==> src/rtl/uart_pkg.sv <==
`default_nettype none
// ============================================================================
// Module   : uart_pkg
// Purpose  : Shared state encodings, error codes and default sync byte for
//            the UART command-frame parser.
// Revision : 1.0  initial release
// ============================================================================
package uart_pkg;

   // Frame decoder states
   typedef enum logic [2:0] {
      s_SYNC    = 3'd0,
      s_ID      = 3'd1,
      s_LEN     = 3'd2,
      s_PAYLOAD = 3'd3,
      s_CHECK   = 3'd4
   } state_t;

   // Cause of the most recent dropped frame
   localparam logic [1:0] ERR_NONE     = 2'b00;
   localparam logic [1:0] ERR_CHECKSUM = 2'b01;
   localparam logic [1:0] ERR_LENGTH   = 2'b10;
   localparam logic [1:0] ERR_TIMEOUT  = 2'b11;

   localparam logic [7:0] SYNC_BYTE_DEFAULT = 8'hA5;

endpackage : uart_pkg
`default_nettype wire

==> src/rtl/uart_gap_timer.sv <==
`default_nettype none
// ============================================================================
// Module   : uart_gap_timer
// Purpose  : Inter-byte gap counter. Counts while enabled, clears on i_CLEAR
//            or when disabled, and pulses o_EXPIRED for one cycle when the
//            count sits on its terminal value with no clear in that cycle.
// Revision : 1.0  initial release
// ============================================================================
module uart_gap_timer #(
   parameter int c_TERM_COUNT = 8680
) (
   input  logic i_CLK,
   input  logic i_RESET_N,
   input  logic i_CLEAR,
   input  logic i_ENABLE,
   output logic o_EXPIRED
);

   localparam int CNT_W = ($clog2(c_TERM_COUNT) > 0) ? $clog2(c_TERM_COUNT) : 1;
   localparam logic [CNT_W-1:0] TERM_VAL = CNT_W'(c_TERM_COUNT - 1);

   logic [CNT_W-1:0] cnt_q;
   logic [CNT_W-1:0] cnt_d;
   logic             at_term;

   assign at_term = (cnt_q == TERM_VAL);

   // A clear in the terminal cycle suppresses expiry: the arriving byte wins.
   assign o_EXPIRED = i_ENABLE & ~i_CLEAR & at_term;

   // Next count: restart on clear/idle/expiry, otherwise advance.
   always_comb begin
      cnt_d = cnt_q;
      if (i_CLEAR || !i_ENABLE || at_term) begin
         cnt_d = '0;
      end else begin
         cnt_d = cnt_q + 1'b1;
      end
   end

   // Count register.
   always_ff @(posedge i_CLK or negedge i_RESET_N) begin
      if (!i_RESET_N) begin
         cnt_q <= '0;
      end else begin
         cnt_q <= cnt_d;
      end
   end

endmodule : uart_gap_timer
`default_nettype wire

==> src/rtl/uart_cmd_parser.sv <==
`default_nettype none
// ============================================================================
// Module   : uart_cmd_parser
// Purpose  : Assembles framed commands (sync, ID, length, payload, XOR
//            checksum) from the UART receiver byte stream. Good frames are
//            latched to the outputs with a strobe; bad or stalled frames are
//            dropped with an error strobe and cause code.
// Revision : 1.0  initial release
// ============================================================================
module uart_cmd_parser
   import uart_pkg::*;
#(
   parameter int         c_MAX_LEN        = 4,
   parameter logic [7:0] c_SYNC_BYTE      = SYNC_BYTE_DEFAULT,
   parameter int         c_TIMEOUT_CYCLES = 8680
) (
   input  logic        i_CLK,
   input  logic        i_RESET_N,
   input  logic        i_RX_DV,
   input  logic [7:0]  i_RX_BYTE,
   output logic        o_FRAME_VALID,
   output logic [7:0]  o_CMD_ID,
   output logic [2:0]  o_LEN,
   output logic [31:0] o_PAYLOAD,
   output logic        o_FRAME_ERR,
   output logic [1:0]  o_ERR_CODE
);

   state_t       state_q, state_d;

   // Working frame being assembled
   logic [7:0]   id_q,   id_d;
   logic [2:0]   len_q,  len_d;
   logic [2:0]   idx_q,  idx_d;
   logic [31:0]  pay_q,  pay_d;
   logic [7:0]   acc_q,  acc_d;

   // Output registers
   logic         valid_q, valid_d;
   logic         err_q,   err_d;
   logic [1:0]   code_q,  code_d;
   logic [7:0]   cmd_q,   cmd_d;
   logic [2:0]   olen_q,  olen_d;
   logic [31:0]  opay_q,  opay_d;

   logic         w_expired;
   logic         w_in_frame;

   assign w_in_frame = (state_q != s_SYNC);

   uart_gap_timer #(
      .c_TERM_COUNT (c_TIMEOUT_CYCLES)
   ) u_gap_timer (
      .i_CLK     (i_CLK),
      .i_RESET_N (i_RESET_N),
      .i_CLEAR   (i_RX_DV),
      .i_ENABLE  (w_in_frame),
      .o_EXPIRED (w_expired)
   );

   // Next-state, datapath and output decisions for the frame decoder.
   always_comb begin
      state_d = state_q;
      id_d    = id_q;
      len_d   = len_q;
      idx_d   = idx_q;
      pay_d   = pay_q;
      acc_d   = acc_q;
      valid_d = 1'b0;
      err_d   = 1'b0;
      code_d  = code_q;
      cmd_d   = cmd_q;
      olen_d  = olen_q;
      opay_d  = opay_q;

      if (w_expired) begin
         state_d = s_SYNC;
         err_d   = 1'b1;
         code_d  = ERR_TIMEOUT;
      end else if (i_RX_DV) begin
         case (state_q)
            s_SYNC: begin
               if (i_RX_BYTE == c_SYNC_BYTE) begin
                  state_d = s_ID;
               end
            end
            s_ID: begin
               id_d    = i_RX_BYTE;
               acc_d   = i_RX_BYTE;
               state_d = s_LEN;
            end
            s_LEN: begin
               acc_d = acc_q ^ i_RX_BYTE;
               if (i_RX_BYTE > 8'(c_MAX_LEN)) begin
                  err_d   = 1'b1;
                  code_d  = ERR_LENGTH;
                  state_d = s_SYNC;
               end else begin
                  // Zero-length frames also clear the payload so a good
                  // empty command presents an all-zero payload.
                  len_d   = i_RX_BYTE[2:0];
                  pay_d   = '0;
                  idx_d   = '0;
                  state_d = (i_RX_BYTE == 8'd0) ? s_CHECK : s_PAYLOAD;
               end
            end
            s_PAYLOAD: begin
               pay_d[{idx_q[1:0], 3'b000} +: 8] = i_RX_BYTE;
               acc_d = acc_q ^ i_RX_BYTE;
               idx_d = idx_q + 3'd1;
               if ((idx_q + 3'd1) == len_q) begin
                  state_d = s_CHECK;
               end
            end
            s_CHECK: begin
               if (i_RX_BYTE == acc_q) begin
                  cmd_d   = id_q;
                  olen_d  = len_q;
                  opay_d  = pay_q;
                  valid_d = 1'b1;
               end else begin
                  err_d  = 1'b1;
                  code_d = ERR_CHECKSUM;
               end
               state_d = s_SYNC;
            end
            default: begin
               state_d = s_SYNC;
            end
         endcase
      end
   end

   // Decoder state register.
   always_ff @(posedge i_CLK or negedge i_RESET_N) begin
      if (!i_RESET_N) begin
         state_q <= s_SYNC;
      end else begin
         state_q <= state_d;
      end
   end

   // Working frame, accumulator and output registers.
   always_ff @(posedge i_CLK or negedge i_RESET_N) begin
      if (!i_RESET_N) begin
         id_q    <= '0;
         len_q   <= '0;
         idx_q   <= '0;
         pay_q   <= '0;
         acc_q   <= '0;
         valid_q <= 1'b0;
         err_q   <= 1'b0;
         code_q  <= ERR_NONE;
         cmd_q   <= '0;
         olen_q  <= '0;
         opay_q  <= '0;
      end else begin
         id_q    <= id_d;
         len_q   <= len_d;
         idx_q   <= idx_d;
         pay_q   <= pay_d;
         acc_q   <= acc_d;
         valid_q <= valid_d;
         err_q   <= err_d;
         code_q  <= code_d;
         cmd_q   <= cmd_d;
         olen_q  <= olen_d;
         opay_q  <= opay_d;
      end
   end

   assign o_FRAME_VALID = valid_q;
   assign o_FRAME_ERR   = err_q;
   assign o_ERR_CODE    = code_q;
   assign o_CMD_ID      = cmd_q;
   assign o_LEN         = olen_q;
   assign o_PAYLOAD     = opay_q;

endmodule : uart_cmd_parser
`default_nettype wire
==> config.mk <==
export PLATFORM = ihp-sg13g2
export DESIGN_NAME = uart_cmd_parser
export DESIGN_NICKNAME = d
export VERILOG_FILES = /design/src/rtl/uart_pkg.sv /design/src/rtl/uart_gap_timer.sv /design/src/rtl/uart_cmd_parser.sv
export SDC_FILE = /design/constraint.sdc
export NUM_CORES = 1
export LEC_CHECK = 0
export ABC_AREA = 1
export BUFFER_PORTS_ARGS = -buffer_cell sg13g2_buf_4
export CAP_MARGIN = 30
export CORE_AREA = 20 20 202 205
export CTS_BUF_LIST = sg13g2_buf_4
export DETAILED_ROUTE_END_ITERATION = 10
export DIE_AREA = 0 0 222 225
export HOLD_SLACK_MARGIN = 0.1
export PLACE_DENSITY_LB_ADDON = 0.3
export SYNTH_ARGS = -nofsm -noshare
export SYNTH_HDL_FRONTEND = slang
export SYNTH_SLANG_ARGS = --single-unit
==> constraint.sdc <==
create_clock -name i_CLK -period 2.1 [get_ports i_CLK]
set_clock_uncertainty 0.05 [all_clocks]
set_input_delay 0.315 -clock i_CLK [delete_from_list [all_inputs] [get_ports i_CLK]]
set_output_delay 0.315 -clock i_CLK [all_outputs]
set_load 0.03 [all_outputs]
==> results of run 1 <==
## metal layers
layer   global-route usage [%]  vias up
Metal2                    11.6     1891
Metal4                       0        0
Metal5                       0        -
Metal3                    8.48       40
Metal1                       -     2272
## registers in the layout, indices dropped and copies added (netlist names), 3 cells and up
register / count
id_q: 8
idx_q: 3
state_q: 3
acc_q: 8
o_CMD_ID: 8
pay_q: 32
o_LEN: 3
len_q: 3
o_PAYLOAD: 32
u_gap_timer.cnt_q: 14
## placed cells by master, fill, tap and decap left out, types with 2 or more instances in the layout
cell / Yosys / layout
dlygate4sd3_1: 0 / 3
nand2_1: 149 / 149
nor3_1: 14 / 14
buf_1: 3 / 41
inv_1: 76 / 86
o21ai_1: 97 / 97
inv_2: 3 / 3
buf_2: 9 / 7
nor2_1: 37 / 37
xor2_1: 5 / 5
buf_4: 5 / 106
xnor2_1: 6 / 6
and2_1: 2 / 2
nand2_2: 9 / 9
nor2b_1: 9 / 9
a21oi_1: 19 / 19
nand2b_1: 7 / 7
nand3_1: 13 / 13
nor3_2: 5 / 5
dfrbpq_1: 118 / 118
nand4_1: 2 / 2
## through the flow
stage                     hold slack (ns)  util, %
after global routing                0.104     34.8
final                               0.133     34.8
after detailed placement            0.231     32.3
after global placement              0.229     32.3
after floorplan                     0.217        -
after CTS                           0.109     34.7
## how the worst max path moves through the flow
stage | startpoint | end | slack [ns] | depth (start not counted)
2_1_floorplan | i_RX_BYTE[0] | o_LEN[0]$_DFFE_PN0P_ | 0.86 | 9
3_3_place_gp | i_RX_BYTE[0] | o_PAYLOAD[3]$_DFFE_PN0P_ | 0.37 | 8
3_5_place_dp | i_RX_BYTE[0] | o_PAYLOAD[1]$_DFFE_PN0P_ | 0.34 | 8
4_1_cts | state_q[0]$_DFFE_PN0P_ | o_CMD_ID[0]$_DFFE_PN0P_ | 0.41 | 7
5_1_grt | state_q[0]$_DFFE_PN0P_ | o_LEN[2]$_DFFE_PN0P_ | 0.23 | 7
6_report | state_q[0]$_DFFE_PN0P_ | o_CMD_ID[0]$_DFFE_PN0P_ | 0.42 | 7
## area by class of cell
cell class                      instances  area [sq um]
Fill cell                            2189         21500
Sequential cell                       118          5780
Multi-Input combinational cell        379          3240
Timing Repair Buffer                  108          1240
Clock buffer                           49           711
Inverter                               79           435
Clock inverter                         10          54.4
## kinds of logic (layout without fill, tap and decap cells)
group	after synthesis	count (layout)	synth area share, %
AND/OR/NAND/NOR	252	252	20.7
flip-flops	118	118	59.0
AO/OA/AOI/OAI	116	116	10.7
buffers and inverters	103	246	7.93
XOR/XNOR	11	11	1.63
## timing repair
| action | CTS | global route |
|---|---|---|
| resized for setup | 0 | 0 |
| hold endpoints to repair | 3 | 1 |
| hold buffers | 1 | 2 |
## power breakdown
group | internal (W) | switching (W) | total, W
combinational | 0.000346 | 0.000579 | 0.000925
clock | 0.000862 | 0.000605 | 0.00147
sequential | 0.00352 | 0.000147 | 0.00367
total | 0.00473 | 0.00133 | 0.00606
## critical path, delay by kind of cell (launching register included)
kind | cells | cell delay [ns]
AO/OA/AOI/OAI | 1 | 0.12
buffers and inverters | 2 | 0.37
AND/OR/NAND/NOR | 4 | 0.75
flip-flops | 1 | 0.25
==> key figures, run 1 <==
CTS
  • Clock Tree Root: buf_4
  • Post-CTS setup buffers: 0
  • Clk buf depth: 3
  • Cts bufs inserted: slightly below 50
  • Reg clk slew, reported paths: ~0.040 ns
  • CTS tree: done
  • H-tree depth: 5
  • Skew-Pair Late Insertion Delay: between 0.3 and 0.4 ns
  • CTS Sinks: between 100 and 150

Yosys
  • Synth top area share: between 50% and 60%
  • Flops & latches, synth: between 100 and 150
  • Sequential fraction of the synthesis area: between 50 and 60%
  • Avg Cell Area, Syn: 16.3 sq um
  • Cells taking the most area after synthesis: dfrbpq_1, nand2_1, o21ai_1
  • Syn_nets: just over 600
  • Top-count cell post-synth: nand2_1
  • Mapped Area: approximately 9800 sq um
  • Mapped Cells: 600
  • Warnings from Yosys: 1
  • Dominant synthesized flop cell: dfrbpq_1
  • Yosys top cell by area: dfrbpq_1
  • Synth cell count leaders: nand2_1, dfrbpq_1, o21ai_1, inv_1, nor2_1
  • Netlist cell types: 26

Setup path
  • Setup crit start kind: register
  • Slowest stage delay, CP: around 0.35 ns
  • Crit path capture type: register
  • WP data required: roughly 2.3 ns
  • Worst Reg-to-Reg Cells: 7
  • Reg-to-Reg End: o_CMD_ID[0]$_DFFE_PN0P_
  • R2R setup slack: between 0.4 and 0.5 ns
  • Critical path class: register to register
  • Worst path slowest cell: nand3_1
  • R2R Path Start: state_q[0]$_DFFE_PN0P_
  • WP data arrival: 1.88 ns
  • Critical-path cell list: nor3_2 -> nand2b_1 -> nor3_1 -> nand3_1 -> buf_2 -> buf_1 -> o21ai_1
  • Crit-path max FO: 8

Finish
  • Antenna cells: 0
  • Syn-to-layout area delta: 17.0%
  • Post-Layout Cell Count: around 740
  • Design Area, Final: about 11000 sq um
  • Share of cells above drive strength 1: 17.9%
  • Nets: between 700 and 800

Detailed routing
  • Top Metal Used: Metal4
  • DR vias/cell: ~5.7
  • Metal2 WL: about 9300 um
  • Total routed wirelength: ~18000 um
  • DRC: 0
  • Metal4 Wirelength: roughly 200 um
  • Post-DRT Antenna Nets: 0
  • Drt initial violations: 116
  • DRT Pass-1 Iters: 4
  • Vias: roughly 4200
  • DR WL/cell: about 24 um
  • WL Metal3: 8460 um

Placement
  • Port buffer count: 57
  • Post-placement cell area: ~11000 sq um
  • Dpl cells: approximately 680
  • Dpl ws: approximately 0.34 ns
  • GPL Wtd Cong: a little under 0.5
  • HPWL after DPL: ~13000 um

Hold path
  • Hold depth: 3
  • Hold Path Sink: pay_q[17]$_DFFE_PN0P_
  • Worst Hold Launch: i_RX_BYTE[1]
  • Worst Hold Class: primary input to register

Power
  • Cell Pwr Density: about 530 nW/um^2
  • Final Power: 0.00606 W
  • Peak VDD IR: 8.91 mV
  • Leak: between 1000 and 1500 nW

STA
  • Slew @ Worst Pin: 0.395 ns
  • RSZ-0062 raised after global routing: no
  • Final Critical Period: about 1.7 ns
  • Max-slew violation count: 0
  • Max-fanout violation count: 1
  • Setup TNS: 0 ns
  • Final worst-path cycle share: between 80% and 90%
  • Final Hold Viols: 0
  • Final setup fails: 0
  • Max Fclk: 594 MHz
  • Final Worst Setup Slack: around 0.42 ns
  • Rel. slew slack: between 80% and 90%

Job
  • # Max-Cap Violations: 0

Global route
  • First-pass GRT wire length: approximately 28000 um
  • GRT Total Usage: under 10%
  • Initial antenna violation count: 0
  • Vias in the first global route: 4394
  • Pin count of the biggest net entering global routing: 17
  • Global route overflow: 0

Run status
  • Failing checks: max-fanout violations
  • Status: complete, but fails checks

Floorplan
  • Tapcells: 0
  • Chip Height: 225 um
  • Die area: ~50000 sq um
  • Core ar.: roughly 33000 sq um
  • Number of I/O pins: between 50 and 60
  • Starting Density: roughly 30%
  • Cell Rows: 48
  • Die width: 222 um
Note: power is estimated with default switching activity, not from simulation.
==> run 2, diff against run 1 <==
==> constraint.sdc (replaced) <==
create_clock -name i_CLK -period 1.7 [get_ports i_CLK]
set_clock_uncertainty 0.05 [all_clocks]
set_input_delay 0.255 -clock i_CLK [delete_from_list [all_inputs] [get_ports i_CLK]]
set_output_delay 0.255 -clock i_CLK [all_outputs]
set_load 0.03 [all_outputs]
==> run 2 against run 1 <==
The run still ends with max-fanout violations unresolved. Clock-buffer cell count stayed put. Design area up 1.5%. Global-route usage about the same. Sequential power up 23%. Clock power up 24%. Final cell count grew 1.3%. Combinational power up 22%. Critical path depth grew 3. Largest cell class unchanged. Highest routed layer unchanged.
==> key figures, run 2 (synthesized netlist as in run 1, its figures left out) <==
Run status
  • Status: complete, but fails checks
  • Failing checks: max-fanout violations

Power
  • Leak: 1380 nW (-0.56%)
  • Peak VDD IR: 12.4 mV (+39%)
  • Combinational share of power: 15.1% (-0.2 points)
  • Cell Pwr Density: 645 nW/um^2 (+22%)
  • Internal power: 0.00584 W (+24%)
  • Sw frac: 22.0% (+0.084 points)
  • Power share of the sequential group: 60.5% (about the same)
  • Final Power: 0.00750 W (+24%)
  • Psw: 0.00165 W (+24%)
  • Clock power share: 24.5% (+0.3 points)

Floorplan
  • Chip Height: 225 um (unchanged)
  • Die area: 50000 sq um (unchanged)
  • Die width: 222 um (unchanged)
  • Cell Rows: 48 (unchanged)
  • Tapcells: 0 (unchanged)
  • Starting Density: 29.7% (unchanged)
  • Core ar.: 32900 sq um (unchanged)
  • Number of I/O pins: 58 (unchanged)

Detailed routing
  • DR WL/cell: 23.6 um (-2.2%)
  • DRC: 0 (unchanged)
  • DRT Pass-1 Iters: 6 (+2)
  • Drt initial violations: 181 (+56%)
  • Vias: 4155 (-1.1%)
  • Post-DRT Antenna Nets: 0 (unchanged)
  • Total routed wirelength: 17800 um (-0.90%)
  • DR vias/cell: 5.52 (-2.5%)

Global route
  • GR Util Metal4: 0% (unchanged)
  • First-pass GRT wire length: 27800 um (-1.5%)
  • Global route overflow: 0 (unchanged)
  • Metal3 capacity usage during global routing: 8.54% (+0.063 points)
  • Metal2 GRT Util: 11.4% (-0.18 points)
  • GRT Total Usage: 4.92% (-0.023 points)
  • Vias in the first global route: 4433 (+0.89%)
  • Grt peak-use layer: Metal2
  • Pin count of the biggest net entering global routing: 17 (unchanged)
  • Initial antenna violation count: 0 (unchanged)

Setup path
  • Crit path capture type: register
  • Setup crit start kind: primary input
  • Critical path class: primary input to register
  • WP data required: 1.90 ns (-0.39 ns)
  • R2R setup slack: 0.40 ns (-0.02 ns)
  • Crit-path max FO: 8 (unchanged)
  • Worst Reg-to-Reg Cells: 8 (+1)
  • WP data arrival: 1.63 ns (-0.25 ns)
  • R2R Path Start: state_q[0]$_DFFE_PN0P_
  • Reg-to-Reg End: o_PAYLOAD[25]$_DFFE_PN0P_

Placement
  • HPWL after DPL: 13300 um (-1.2%)
  • Dpl ws: 0.289 ns (-0.0522 ns)
  • Post-placement cell area: 10700 sq um (+0.82%)
  • GPL Wtd Cong: 0.481 (-0.29%)
  • Port buffer count: 57 (unchanged)

STA
  • Final worst-path cycle share: around 84%
  • Max Fclk: ~700 MHz
  • Final setup fails: 0 (unchanged)
  • Max-slew violation count: 0 (unchanged)
  • WHS: 0.126 ns (-0.00624 ns)
  • Final Hold Viols: 0 (unchanged)
  • Slew @ Worst Pin: 0.285 ns (-0.111 ns)
  • Setup TNS: 0 ns (unchanged)
  • Final Worst Setup Slack: 0.272 ns (-0.143 ns)
  • RSZ-0062 raised after global routing: no
  • Final Critical Period: 1.43 ns
  • Max-fanout violation count: 1 (unchanged)
  • Rel. slew slack: 88.7% (+4.4 points)

CTS
  • Reg clk slew, reported paths: 0.04 ns (about the same)
  • CTS Sinks: 118 (unchanged)
  • H-tree depth: 5 (unchanged)
  • Clock Tree Root: buf_4
  • Skew-Pair Late Insertion Delay: 0.38 ns (about the same)
  • Post_cts resized: 0 (unchanged)
  • Clk buf depth: 3 (unchanged)
  • CTS tree: done
  • Cts bufs inserted: 49 (unchanged)
  • Post-CTS setup buffers: 0 (unchanged)

Finish
  • Nets: 756 (+1.3%)
  • Share of cells above drive strength 1: 18.1% (+0.16 points)
  • Syn-to-layout area delta: 18.7%
  • Antenna cells: 0 (unchanged)
  • Design Area, Final: 11600 sq um (+1.5%)
  • Filler cells: 2170 (-0.87%)
  • Commonest non-fill, non-tap cell in the layout: nand2_1
  • Most frequent cells in the layout: nand2_1, dfrbpq_1, buf_4, o21ai_1, inv_1

Job
  • # Max-Cap Violations: 0 (unchanged)

Hold path
  • Worst Hold Launch: i_RX_BYTE[4]
  • Worst Hold Class: primary input to register
  • Hold depth: 5 (+2)
  • Hold Path Sink: pay_q[12]$_DFFE_PN0P_
run 2: cell count changes in the layout (fill, tap and decap cells not counted):
cell	change
dlygate4sd3_1	+5
buf_4	+3
buf_1	+2
buf_2	-2
buf_8	+2
run 2: layout make-up:
type | count | area [sq um] | share of cell area [%]
Clock buffer | 49 | 711 | 6.12
Sequential cell | 118 | 5780 | 49.7
Clock inverter | 10 | 54.4 | 0.468
Multi-Input combinational cell | 379 | 3240 | 27.8
Inverter | 79 | 435 | 3.75
Timing Repair Buffer | 118 | 1410 | 12.1
run 2: layer usage:
| layer | share of wire (%) | routed length (um) | vias up |
|---|---|---|---|
| Metal3 | 47 | 8390 | 26 |
| Metal1 | - | - | 2295 |
| Metal2 | 52 | 9220 | 1834 |
| Metal5 | 0 | 0 | - |
| Metal4 | 1.0 | 179 | 0 |
run 2: power groups by stage:
| stage | Clock, W | Combinational (W) | Sequential (W) |
|---|---|---|---|
| after floorplan | 0 | 0.000833 | 0.00453 |
| after global placement | 0 | 0.00112 | 0.00458 |
| after detailed placement | 0 | 0.00112 | 0.00458 |
| after CTS | 0.00188 | 0.00114 | 0.00454 |
| after global routing | 0.00203 | 0.00130 | 0.00457 |
| final | 0.00183 | 0.00113 | 0.00453 |
run 2: metrics by stage:
stage	utilization, %	cells
after global placement	32.6	686
after global routing	35.3	753
after CTS	35.3	752
after detailed placement	32.6	686
after floorplan	-	600
final	35.3	753
run 2: timing repair:
action | in CTS | in global routing
hold buffers | 7 | 1
endpoints found under the setup margin | 0 | 0
endpoints found under the hold margin | 15 | 1
run 2: how the worst max path moves through the flow:
stage,cells after the start,end,start,slack [ns]
floorplan,9,o_LEN[0]$_DFFE_PN0P_,i_RX_BYTE[0],0.52
global placement,10,o_PAYLOAD[26]$_DFFE_PN0P_,i_RX_BYTE[4],0.30
detailed placement,9,o_PAYLOAD[24]$_DFFE_PN0P_,i_RX_BYTE[0],0.29
CTS,10,o_PAYLOAD[25]$_DFFE_PN0P_,i_RX_BYTE[2],0.28
finish,10,o_PAYLOAD[25]$_DFFE_PN0P_,i_RX_BYTE[2],0.27
global route,10,o_PAYLOAD[25]$_DFFE_PN0P_,i_RX_BYTE[3],0.21
run 2: critical path, cell delays in order:
cell and delay [ns]:
dlygate4sd3_1 0.36, buf_4 0.12, xnor2_1 0.14, nand2_1 0.08, nor3_1 0.11, nand3_1 0.09, buf_4 0.12, buf_4 0.11
buf_1 0.14, o21ai_1 0.10
